--- src/rtl/playseq_exibidor_sequencia.sv ---
`default_nettype none
// ============================================================================
// Module      : playseq_exibidor_sequencia
// Description : Plays symbols 0..ultimo from a 16x4 sync-read sequence
//               memory onto one-hot LEDs. Each symbol is lit for T_ON
//               cycles and then followed by T_OFF dark cycles. A one-cycle
//               pronto pulse marks the end of the sequence.
// Revision    : 1.0 - initial release
// ============================================================================
module playseq_exibidor_sequencia #(
  parameter int T_ON  = 500,  // cycles each symbol is lit, >= 1
  parameter int T_OFF = 250,  // dark cycles after each symbol, >= 1
  parameter int CNT_W = 10    // timer width, holds max(T_ON,T_OFF)-1
) (
  input  logic       clock,
  input  logic       reset,      // asynchronous, active-low
  input  logic       iniciar,
  input  logic       abortar,
  input  logic [3:0] ultimo,
  input  logic [3:0] dado,
  output logic [3:0] endereco,
  output logic [3:0] leds,
  output logic       ocupado,
  output logic       pronto,
  output logic [2:0] db_estado
);

  localparam logic [2:0] S_OCIOSO  = 3'd0;
  localparam logic [2:0] S_BUSCA   = 3'd1;
  localparam logic [2:0] S_ACESO   = 3'd2;
  localparam logic [2:0] S_APAGADO = 3'd3;
  localparam logic [2:0] S_FIM     = 3'd4;

  localparam logic [CNT_W-1:0] C_TON_LAST  = CNT_W'(T_ON - 1);
  localparam logic [CNT_W-1:0] C_TOFF_LAST = CNT_W'(T_OFF - 1);
  localparam logic [CNT_W-1:0] C_ONE       = CNT_W'(1);

  logic [2:0]       estado_q,   estado_d;
  logic [CNT_W-1:0] timer_q,    timer_d;
  logic [3:0]       endereco_q, endereco_d;
  logic [3:0]       leds_q,     leds_d;
  logic [3:0]       ultimo_q,   ultimo_d;
  logic             pronto_q,   pronto_d;
  logic             ocupado_q,  ocupado_d;

  // Next-state and next-output logic; outputs are computed from the next
  // state so that every output port comes straight from a register.
  always_comb begin
    estado_d   = estado_q;
    timer_d    = timer_q;
    endereco_d = endereco_q;
    leds_d     = leds_q;
    ultimo_d   = ultimo_q;
    pronto_d   = 1'b0;

    case (estado_q)
      S_OCIOSO: begin
        endereco_d = 4'd0;
        leds_d     = 4'd0;
        timer_d    = '0;
        if (iniciar) begin
          // The limit is frozen here; later changes of ultimo are ignored.
          ultimo_d = ultimo;
          estado_d = S_BUSCA;
        end
      end
      S_BUSCA: begin
        // Memory data for endereco is valid by the end of this cycle.
        leds_d   = dado;
        timer_d  = '0;
        estado_d = S_ACESO;
      end
      S_ACESO: begin
        if (timer_q == C_TON_LAST) begin
          timer_d  = '0;
          leds_d   = 4'd0;
          estado_d = S_APAGADO;
        end else begin
          timer_d = timer_q + C_ONE;
        end
      end
      S_APAGADO: begin
        if (timer_q == C_TOFF_LAST) begin
          timer_d = '0;
          if (endereco_q == ultimo_q) begin
            estado_d = S_FIM;
            pronto_d = 1'b1;
          end else begin
            // Never wraps: the compare above stops at ultimo <= 15.
            endereco_d = endereco_q + 4'd1;
            estado_d   = S_BUSCA;
          end
        end else begin
          timer_d = timer_q + C_ONE;
        end
      end
      S_FIM: begin
        endereco_d = 4'd0;
        leds_d     = 4'd0;
        estado_d   = S_OCIOSO;
      end
      default: begin
        endereco_d = 4'd0;
        leds_d     = 4'd0;
        timer_d    = '0;
        estado_d   = S_OCIOSO;
      end
    endcase

    // Abort overrides everything, including a simultaneous start request.
    if (abortar) begin
      estado_d   = S_OCIOSO;
      endereco_d = 4'd0;
      leds_d     = 4'd0;
      timer_d    = '0;
      pronto_d   = 1'b0;
    end

    ocupado_d = (estado_d != S_OCIOSO);
  end

  // State, timer and registered outputs with asynchronous active-low clear.
  always_ff @(posedge clock or negedge reset) begin
    if (!reset) begin
      estado_q   <= S_OCIOSO;
      timer_q    <= '0;
      endereco_q <= 4'd0;
      leds_q     <= 4'd0;
      ultimo_q   <= 4'd0;
      pronto_q   <= 1'b0;
      ocupado_q  <= 1'b0;
    end else begin
      estado_q   <= estado_d;
      timer_q    <= timer_d;
      endereco_q <= endereco_d;
      leds_q     <= leds_d;
      ultimo_q   <= ultimo_d;
      pronto_q   <= pronto_d;
      ocupado_q  <= ocupado_d;
    end
  end

  assign endereco  = endereco_q;
  assign leds      = leds_q;
  assign ocupado   = ocupado_q;
  assign pronto    = pronto_q;
  assign db_estado = estado_q;

endmodule
`default_nettype wire

--- config.mk ---
export PLATFORM = ihp-sg13g2
export DESIGN_NAME = playseq_exibidor_sequencia
export DESIGN_NICKNAME = d
export VERILOG_FILES = /design/src/rtl/playseq_exibidor_sequencia.sv
export SDC_FILE = /design/constraint.sdc
export NUM_CORES = 1
export LEC_CHECK = 0
export ABC_CLOCK_PERIOD_IN_PS = 1300
export BUFFER_PORTS_ARGS = -buffer_cell sg13g2_buf_2
export CORE_MARGIN = 24
export CORE_UTILIZATION = 45
export DETAILED_ROUTE_END_ITERATION = 7
export PLACE_DENSITY = 0.67
export SLEW_MARGIN = 40
export SYNTH_ARGS = -nofsm -noshare
export SYNTH_HDL_FRONTEND = slang
export SYNTH_SLANG_ARGS = --single-unit
--- constraint.sdc ---
create_clock -name clock -period 1.3 [get_ports clock]
set_input_delay 0.26 -clock clock [delete_from_list [all_inputs] [get_ports clock]]
set_output_delay 0.26 -clock clock [all_outputs]
set_load 0.05 [all_outputs]
==> flow_metrics.py, run 1 <==
metrics = {
    "status": {
        "outcome": "finished, final reports clean",
    },
    "global_route": {
        "grt_pass1_wl_um": 7630,
        "grt_overflow": 0,
        "grt_pass1_vias": 1221,
        "grt_antenna_before_repair": 0,
        "grt_start_max_net_pins": 9,
        "grt.total_usage_pct": 4.44,
    },
    "routing": {
        "drtPass1Iterations": 4,
        "vias": 1177,
        "vias_per_cell": 6.13,
        "initialDrtViolationCount": 86,
        "finalWirelength_um": 4630,
        "metal3_length_um": 2050,
        "top_layer": "Metal4",
        "drcViolationCount": 0,
        "dr_wl_metal4_um": 155,
        "wl_metal2_um": 2420,
        "wl_per_cell_um": 24.1,
        "ant_nets": 0,
    },
    "yosys": {
        "yosysWarningCount": 1,
        "muxShareOfSynthArea_pct": 3.62,
        "syn_nets": 160,
        "synth_flop_cell": "dfrbpq_1",
        "synth_compound_area_share_pct": 9.04,
        "ys_ff_latch": 26,
        "synth_comb_area_leader": "simple AND/OR/NAND/NOR gates",
        "synthXorXnorAreaFrac_pct": 5.79,
        "yosysSeqAreaShare_pct": 50.8,
        "synth_area_um2": 2510,
        "syn_avg_cell_area_um2": 16.9,
        "synth-simple-area-share_pct": 27.3,
        "ys_types": 29,
        "postSynthCellCount": 148,
    },
    "placed_design": {
        "place_congestion": 0.484,
        "dp_hpwl_um": 3720,
        "numPortBuffers": 24,
        "dp_cells": 185,
    },
    "cells_and_area": {
        "insertedDiodeCount": 0,
        "area_delta_synth_final_pct": 15.3,
        "multi_input_area_um2": 1150,
        "fin_cells": 192,
        "fillers": 308,
        "area.sequential_um2": 1270,
        "final_nets": 204,
        "drive_gt1_share_pct": 19.3,
    },
    "timing": {
        "tightestPinTransition_ns": 0.265,
        "slew_headroom_pct": 89.4,
        "drv_fanout": 0,
        "setup_viol": 0,
        "slew_viol_final": 0,
        "period_minus_slack_ns": 1.20,
        "skew_ns": 0.00284,
        "hold_ws_ns": 0.217,
        "fmax_mhz": 836,
        "rsz0062_at_grt": "false",
        "tns_ns": 0,
        "hold_viol": 0,
        "min_period_over_period_pct": 92.1,
    },
    "clock_tree": {
        "clk_pin_slew_ns": 0.05,
        "cts_root_buf": "buf_4",
        "cts_tree": "built",
        "cts_setup_buffers": 0,
        "cts-hold-fix-buffers": 0,
        "cts_inserted_buffers": 5,
        "clk_latency_ns": 0.20,
        "cts_resized": 0,
        "cts_buffer_depth": 2,
        "h-tree-depth": 2,
        "cts_sinks": 26,
    },
    "power": {
        "ir_worst_vdd_mv": 3.55,
        "leakagePower_nw": 163,
        "p_clk_share_pct": 19.8,
        "pwr-share-comb_pct": 8.6,
        "swShare_pct": 16.6,
        "switchingPower_mw": 0.265,
        "powerDensity_nw_per_um2": 550,
        "p_total_mw": 1.59,
        "internal_power_mw": 1.32,
        "p_seq_share_pct": 71.6,
    },
    "hold_path": {
        "min_path_type": "primary input to flop",
    },
    "setup_path": {
        "cp-end-kind": "flop",
        "required_ns": 1.39,
        "critPathLaunchType": "flop",
        "cp_max_fo": 8,
        "arrival_ns": 1.28,
        "crit_type": "flop to flop",
    },
    "die": {
        "ios": 25,
        "rows": 19,
        "die_h_um": 123,
        "core_area_um2": 5340,
        "die_x_um": 123,
        "dieArea_um2": 15000,
        "initial_utilization_pct": 46.9,
        "tapCellCount": 0,
    },
    "run": {
        "drv_cap": 0,
    },
}
-- metal layers --
metal   vias up  GRT usage, %
Metal5        -             0
Metal4        0         0.210
Metal3       40          6.98
Metal2      516          11.0
Metal1      621             -
-- synthesized netlist by cell type (5+ instances only) --
library cell	instances	area, um^2
nor2_1	10	72.6
dfrbpq_1	26	1270
nand3_1	9	81.6
inv_1	9	49.0
xor2_1	7	102
nand2_1	14	102
o21ai_1	11	99.8
a21oi_1	7	63.5
nand2b_1	5	45.4
mux2_1	5	90.7
-- area by class of cell --
class / instances / share of cell area (%)
Inverter: 9 / 1.69
Multi-Input combinational cell: 110 / 39.8
Clock inverter: 2 / 0.376
Timing Repair Buffer: 40 / 11.5
Sequential cell: 26 / 44.0
Clock buffer: 5 / 2.51
-- per-stage QoR --
| stage | utilization (%) | instance area [um^2] | worst slack, ns |
|---|---|---|---|
| after global placement | 52.5 | 2800 | 0.118 |
| after global routing | 54.1 | 2890 | 0.00702 |
| after floorplan | - | 2510 | 0.0222 |
| after CTS | 54.0 | 2890 | 0.0664 |
| final | 54.1 | 2890 | 0.103 |
| after detailed placement | 52.5 | 2800 | 0.0858 |
-- critical path: stages, from the launching register on --
cell and delay (ns):
dfrbpq_1 0.26, nand3b_1 0.17, nor3_1 0.16, a21oi_2 0.17, or3_2 0.21, a21o_1 0.11
-- final timing paths --
path | start | slack, ns | cells after the start | endpoint
min reg2reg | leds[2] | 0.29 | 2 | leds[2]
max reg2reg | timer_q[3] | 0.10 | 5 | endereco[1]
min | abortar | 0.22 | 2 | timer_q[0]
max | timer_q[3] | 0.10 | 5 | endereco[1]
min in group asynchronous | reset | 0.29 | 1 | timer_q[4]
max in group asynchronous | reset | 0.70 | 2 | leds[1]
-- cells in the final DEF, fill, tap and decap left out, types with 4 or more instances in the layout --
cell type   n
dfrbpq_1   26
buf_2      24
buf_1      16
nand2_1    14
inv_1      11
o21ai_1    11
nor2_1     10
nand3_1     9
xor2_1      7
a21oi_1     6
nand2b_1    5
mux2_1      5
buf_4       5
nand3b_1    4
nor2b_1     4
nand4_1     4
nor4_1      4
-- logic make-up after synthesis --
group	count (synthesis)
AO/OA/AOI/OAI	23
flip-flops	26
buffers and inverters	12
multiplexers	5
XOR/XNOR	10
AND/OR/NAND/NOR	72
-- sequential cells by signal, summed over array words and instances, names as in the netlist --
signal,flops
timer_q,10
endereco,4
leds,4
ultimo_q,4
db_estado,2
ocupado,1
pronto,1
-- power groups by stage --
| stage | Clock, mW | Sequential (mW) | Combinational, mW |
|---|---|---|---|
| after floorplan | 0 | 1.17 | 0.0646 |
| after global placement | 0 | 1.15 | 0.136 |
| after detailed placement | 0 | 1.15 | 0.137 |
| after CTS | 0.330 | 1.14 | 0.138 |
| after global routing | 0.356 | 1.14 | 0.152 |
| final | 0.315 | 1.14 | 0.137 |
No activity file was read; power rests on OpenSTA's default activity.
==> run 2, diff against run 1 <==
--- a/config.mk
+++ b/config.mk
@@ -8,9 +8,9 @@
 export ABC_CLOCK_PERIOD_IN_PS = 1300
 export BUFFER_PORTS_ARGS = -buffer_cell sg13g2_buf_2
 export CORE_MARGIN = 24
-export CORE_UTILIZATION = 45
+export CORE_UTILIZATION = 55
 export DETAILED_ROUTE_END_ITERATION = 7
-export PLACE_DENSITY = 0.67
+export PLACE_DENSITY = 0.8
 export SLEW_MARGIN = 40
 export SYNTH_ARGS = -nofsm -noshare
 export SYNTH_HDL_FRONTEND = slang
==> run 2 against run 1 <==
Net effect:
- global-route usage up 0.70 points
- cell area decreased by 1.1%
- non-clock buffer count is 2 lower
- setup slack worse by 0.036 ns
- routed wire length grew 0.30%
- sequential share of layout area is 0.47 points higher
- clock skew grew 0.0015 ns
- hold slack lost 0.011 ns
- critical path depth is the same
- clock power is 24% lower
- largest power group unchanged
==> flow_metrics.py, run 2 (synthesized netlist as in run 1, its figures left out) <==
metrics = {
    "clock_tree": {
        "cts_resized": 0,
        "cts-hold-fix-buffers": 0,
        "clk_pin_slew_ns": 0.07,
        "h-tree-depth": 2,
        "cts_setup_buffers": 0,
        "clk_latency_ns": 0.21,
        "cts_tree": "built",
        "cts_root_buf": "buf_2",
        "cts_inserted_buffers": 5,
        "cts_sinks": 26,
        "cts_buffer_depth": 2,
    },
    "die": {
        "die_x_um": 116,
        "ios": 25,
        "rows": 17,
        "initial_utilization_pct": 58.1,
        "die_h_um": 116,
        "dieArea_um2": 13300,
        "core_area_um2": 4320,
        "tapCellCount": 0,
    },
    "global_route": {
        "grt_antenna_before_repair": 0,
        "grt_overflow": 0,
        "grt_pass1_vias": 1222,
        "grtUsagemetal3_pct": 7.73,
        "use_metal4_pct": 0,
        "grt_pass1_wl_um": 7700,
        "grt.busiest_layer": "Metal2",
        "grt.total_usage_pct": 5.14,
        "grt_start_max_net_pins": 9,
        "metal2_usage_pct": 13.5,
    },
    "placed_design": {
        "numPortBuffers": 24,
        "dp_hpwl_um": 3690,
        "place_congestion": 0.519,
        "dpl_worst_slack_ns": 0.100,
    },
    "routing": {
        "wl_per_cell_um": 24.4,
        "vias": 1190,
        "finalWirelength_um": 4640,
        "ant_nets": 0,
        "vias_per_cell": 6.26,
        "drtPass1Iterations": 4,
        "initialDrtViolationCount": 160,
        "drcViolationCount": 0,
    },
    "cells_and_area": {
        "largest-register": "timer_q",
        "insertedDiodeCount": 0,
        "drive_gt1_share_pct": 19.5,
        "area_delta_synth_final_pct": 14.1,
        "largest_reg_flops": 10,
        "postLayoutCoreUtil_pct": 66.3,
        "final_nets": 202,
        "layout_common_cells": "buf_2 (29), dfrbpq_1 (26), nand2_1 (14), buf_1 (14)",
        "final_common_cell": "buf_2",
    },
    "timing": {
        "skew_ns": 0.00430,
        "fmax_mhz": 811,
        "setup_viol": 0,
        "rsz0062_at_grt": "true",
        "slew_viol_final": 0,
        "slew_headroom_pct": 88.4,
        "hold_viol": 0,
        "worst_slack_ns": 0.0670,
        "drv_fanout": 0,
        "tightestPinTransition_ns": 0.292,
        "min_period_over_period_pct": 94.8,
        "period_minus_slack_ns": 1.23,
    },
    "power": {
        "powerDensity_nw_per_um2": 526,
        "leakagePower_nw": 103,
        "swShare_pct": 16.9,
        "ir_worst_vdd_mv": 4.56,
        "internal_power_mw": 1.25,
        "switchingPower_mw": 0.254,
        "p_clk_share_pct": 16.0,
        "p_seq_share_pct": 75.0,
        "pwr-share-comb_pct": 9.0,
    },
    "hold_path": {
        "whs_path_depth": 2,
        "hold_path_end": "db_estado[0]",
        "min_path_type": "primary input to flop",
        "min_from": "abortar",
    },
    "setup_path": {
        "arrival_ns": 1.32,
        "crit_slowest_cell": "and3_1",
        "crit_chain": "nand3_1 -> nor4_2 -> and3_1 -> or3_2 -> a21o_1",
        "cpLargestDelayFamily": "simple AND/OR/NAND/NOR gates",
        "critPathLaunchType": "flop",
        "r2r_cells": 5,
        "r2r-end": "endereco[1]",
        "worstReg2RegStart": "timer_q[4]",
        "cp_max_fo": 7,
        "r2r_slack_ns": 0.07,
        "required_ns": 1.39,
        "cpPeakStageDelay_ns": 0.24,
        "cp_num_buf_inv": 0,
        "crit_type": "flop to flop",
        "cp-end-kind": "flop",
    },
    "run": {
        "drv_cap": 0,
    },
    "status": {
        "outcome": "finished, final reports clean",
    },
}
==> run 2: cell count changes in the layout (fill, tap and decap cells not counted), sizes merged <==
cell  change
buf       -2
==> run 2: worst max path at each step <==
stage / endpoint / slack [ns] / startpoint / cells after the start
4_1_cts: timer_q[2] / 0.08 / timer_q[4] / 5
2_1_floorplan: timer_q[8] / 0.02 / db_estado[0] / 5
3_3_place_gp: timer_q[2] / 0.16 / timer_q[4] / 5
6_report: endereco[1] / 0.07 / timer_q[4] / 5
5_1_grt: endereco[1] / -0.03 / timer_q[4] / 5
3_5_place_dp: timer_q[2] / 0.10 / timer_q[5] / 5
==> run 2: layout make-up <==
class / count / area [um^2]
Clock buffer: 5 / 45.4
Clock inverter: 2 / 10.9
Fill cell: 225 / 1460
Inverter: 9 / 49.0
Multi-Input combinational cell: 110 / 1160
Sequential cell: 26 / 1270
Timing Repair Buffer: 38 / 319
==> run 2: through the flow <==
stage / hold WS (ns) / instances / TNS (ns) / instance area, um^2 / total power, mW
2_1_floorplan: 0.287 / 148 / 0 / 2510 / 1.23
3_3_place_gp: 0.272 / 183 / 0 / 2790 / 1.28
3_5_place_dp: 0.276 / 183 / 0 / 2790 / 1.29
4_1_cts: 0.198 / 190 / 0 / 2840 / 1.52
5_1_grt: 0.179 / 190 / -0.0396 / 2860 / 1.56
6_report: 0.206 / 190 / 0 / 2860 / 1.51
==> run 2: metal layers <==
layer   share of wire, %  wire length [um]
Metal5                 0                 0
Metal4               3.0               139
Metal3                45              2070
Metal2                52              2430
==> run 2: power groups by stage <==
stage / Sequential, mW / Combinational (mW) / Clock [mW]
floorplan: 1.17 / 0.0646 / 0
global placement: 1.15 / 0.132 / 0
detailed placement: 1.15 / 0.136 / 0
CTS: 1.13 / 0.137 / 0.250
global route: 1.13 / 0.152 / 0.281
finish: 1.13 / 0.136 / 0.240
==> run 3, diff against run 2 <==
--- a/config.mk
+++ b/config.mk
@@ -11,7 +11,8 @@
 export CORE_UTILIZATION = 55
 export DETAILED_ROUTE_END_ITERATION = 7
 export PLACE_DENSITY = 0.8
-export SLEW_MARGIN = 40
+export RECOVER_POWER = 25
+export SLEW_MARGIN = 10
 export SYNTH_ARGS = -nofsm -noshare
 export SYNTH_HDL_FRONTEND = slang
 export SYNTH_SLANG_ARGS = --single-unit
==> run 3 against run 2 <==
Net effect:
- core utilization about the same
- sequential share of layout area about the same
- via count rose by 0.76%
- register-to-register slack about the same
- critical endpoint unchanged
- non-clock buffer count stayed put
==> flow_metrics.py, run 3 (synthesized netlist as in run 1, its figures left out) <==
metrics = {
    "clock_tree": {
        "clk_latency_ns": 0.21,
        "clk_pin_slew_ns": 0.07,
        "cts_inserted_buffers": 5,
        "cts_tree": "built",
        "cts_buffer_depth": 2,
        "cts_sinks": 26,
        "cts-hold-fix-buffers": 0,
        "cts_root_buf": "buf_2",
        "h-tree-depth": 2,
    },
    "die": {
        "dieArea_um2": 13300,
        "initial_utilization_pct": 58.1,
        "ios": 25,
        "core_area_um2": 4320,
        "die_h_um": 116,
        "die_x_um": 116,
        "tapCellCount": 0,
        "rows": 17,
    },
    "routing": {
        "metal3_length_um": 2070,
        "vias": 1199,
        "vias_per_cell": 6.31,
        "wl_metal2_um": 2420,
        "drcViolationCount": 0,
        "wl_per_cell_um": 24.4,
        "finalWirelength_um": 4640,
        "initialDrtViolationCount": 160,
        "dr_wl_metal4_um": 152,
        "drtPass1Iterations": 4,
        "ant_nets": 0,
    },
    "timing": {
        "tightestPinTransition_ns": 0.293,
        "rsz0062_at_grt": "true",
        "period_minus_slack_ns": 1.24,
        "setup_viol": 0,
        "skew_ns": 0.00430,
        "drv_fanout": 0,
        "slew_headroom_pct": 88.3,
        "slew_viol_final": 0,
        "worst_slack_ns": 0.0642,
        "hold_viol": 0,
        "min_period_over_period_pct": 95.1,
        "fmax_mhz": 809,
    },
    "cells_and_area": {
        "largest-register": "timer_q",
        "largest_reg_flops": 10,
        "drive_gt1_share_pct": 18.9,
        "layout_common_cells": "buf_2 (28), dfrbpq_1 (26), buf_1 (15)",
        "insertedDiodeCount": 0,
        "final_common_cell": "buf_2",
        "fin_cells": 190,
        "area.sequential_um2": 1270,
        "fillers": 225,
        "area_delta_synth_final_pct": 14.0,
        "multi_input_area_um2": 1160,
        "final_nets": 202,
    },
    "setup_path": {
        "cpLargestDelayFamily": "simple AND/OR/NAND/NOR gates",
        "cp_max_fo": 7,
        "critPathLaunchType": "flop",
        "cp_num_buf_inv": 0,
        "arrival_ns": 1.33,
        "cp-end-kind": "flop",
        "crit_chain": "nand3_1 -> nor4_2 -> and3_1 -> or3_2 -> a21o_1",
        "crit_slowest_cell": "and3_1",
        "cpPeakStageDelay_ns": 0.24,
        "r2r_slack_ns": 0.06,
        "crit_type": "flop to flop",
        "required_ns": 1.39,
    },
    "global_route": {
        "grt_overflow": 0,
        "grt_antenna_before_repair": 0,
        "grt_start_max_net_pins": 9,
        "grt_pass1_vias": 1222,
        "grt.total_usage_pct": 5.14,
        "grt_pass1_wl_um": 7700,
    },
    "power": {
        "ir_worst_vdd_mv": 4.56,
        "leakagePower_nw": 103,
        "powerDensity_nw_per_um2": 527,
    },
    "status": {
        "outcome": "finished, final reports clean",
    },
    "placed_design": {
        "dp_hpwl_um": 3690,
        "dpl_worst_slack_ns": 0.100,
        "numPortBuffers": 24,
        "place_congestion": 0.519,
        "dp_cells": 183,
    },
    "run": {
        "drv_cap": 0,
    },
    "hold_path": {
        "min_path_type": "primary input to flop",
    },
}
run 3: cell types whose count changed in the layout (fill, tap and decap cells not counted):
cell	before	now
buf_2	29	28
buf_1	14	15
run 3: worst paths after layout:
path / from / to / cells after the start
hold reg to reg: leds[3] / leds[3] / 2
setup / recovery: timer_q[4] / endereco[1] / 5
setup reg to reg: timer_q[4] / endereco[1] / 5
hold / removal: abortar / timer_q[0] / 2
min in group asynchronous: reset / db_estado[1] / 1
max in group asynchronous: reset / endereco[1] / 2
run 3: per-stage QoR:
| stage | power, mW | util (%) | hold slack, ns | instance area (um^2) | setup TNS, ns |
|---|---|---|---|---|---|
| after floorplan | 1.23 | - | 0.287 | 2510 | 0 |
| after global placement | 1.28 | 64.6 | 0.272 | 2790 | 0 |
| after detailed placement | 1.29 | 64.6 | 0.276 | 2790 | 0 |
| after CTS | 1.52 | 65.9 | 0.198 | 2840 | 0 |
| after global routing | 1.56 | 66.2 | 0.179 | 2860 | -0.0396 |
| final | 1.51 | 66.2 | 0.209 | 2860 | 0 |
run 3: per-layer routing:
| metal | track usage [%] | vias up | part of all wire, % |
|---|---|---|---|
| Metal3 | 7.73 | 40 | 45 |
| Metal1 | - | 616 | - |
| Metal5 | 0 | - | 0 |
| Metal2 | 13.5 | 543 | 52 |
| Metal4 | 0 | 0 | 3.3 |
run 3: layout make-up:
cell class,count,share of cell area [%]
inverters,9,1.71
flip-flops and latches,26,44.5
clock buffers,5,1.59
multi-input cells,110,40.7
clock inverters,2,0.381
repair buffers,38,11.1
run 3: repair_timing:
action,CTS,global route
resized for setup,0,2
setup buffers,0,0
setup endpoints to repair,0,2
run 3: power breakdown:
part / switching [mW] / total, mW / internal [mW]
clock: 0.158 / 0.240 / 0.0819
sequential: 0.0176 / 1.13 / 1.11
combinational: 0.0785 / 0.136 / 0.0574
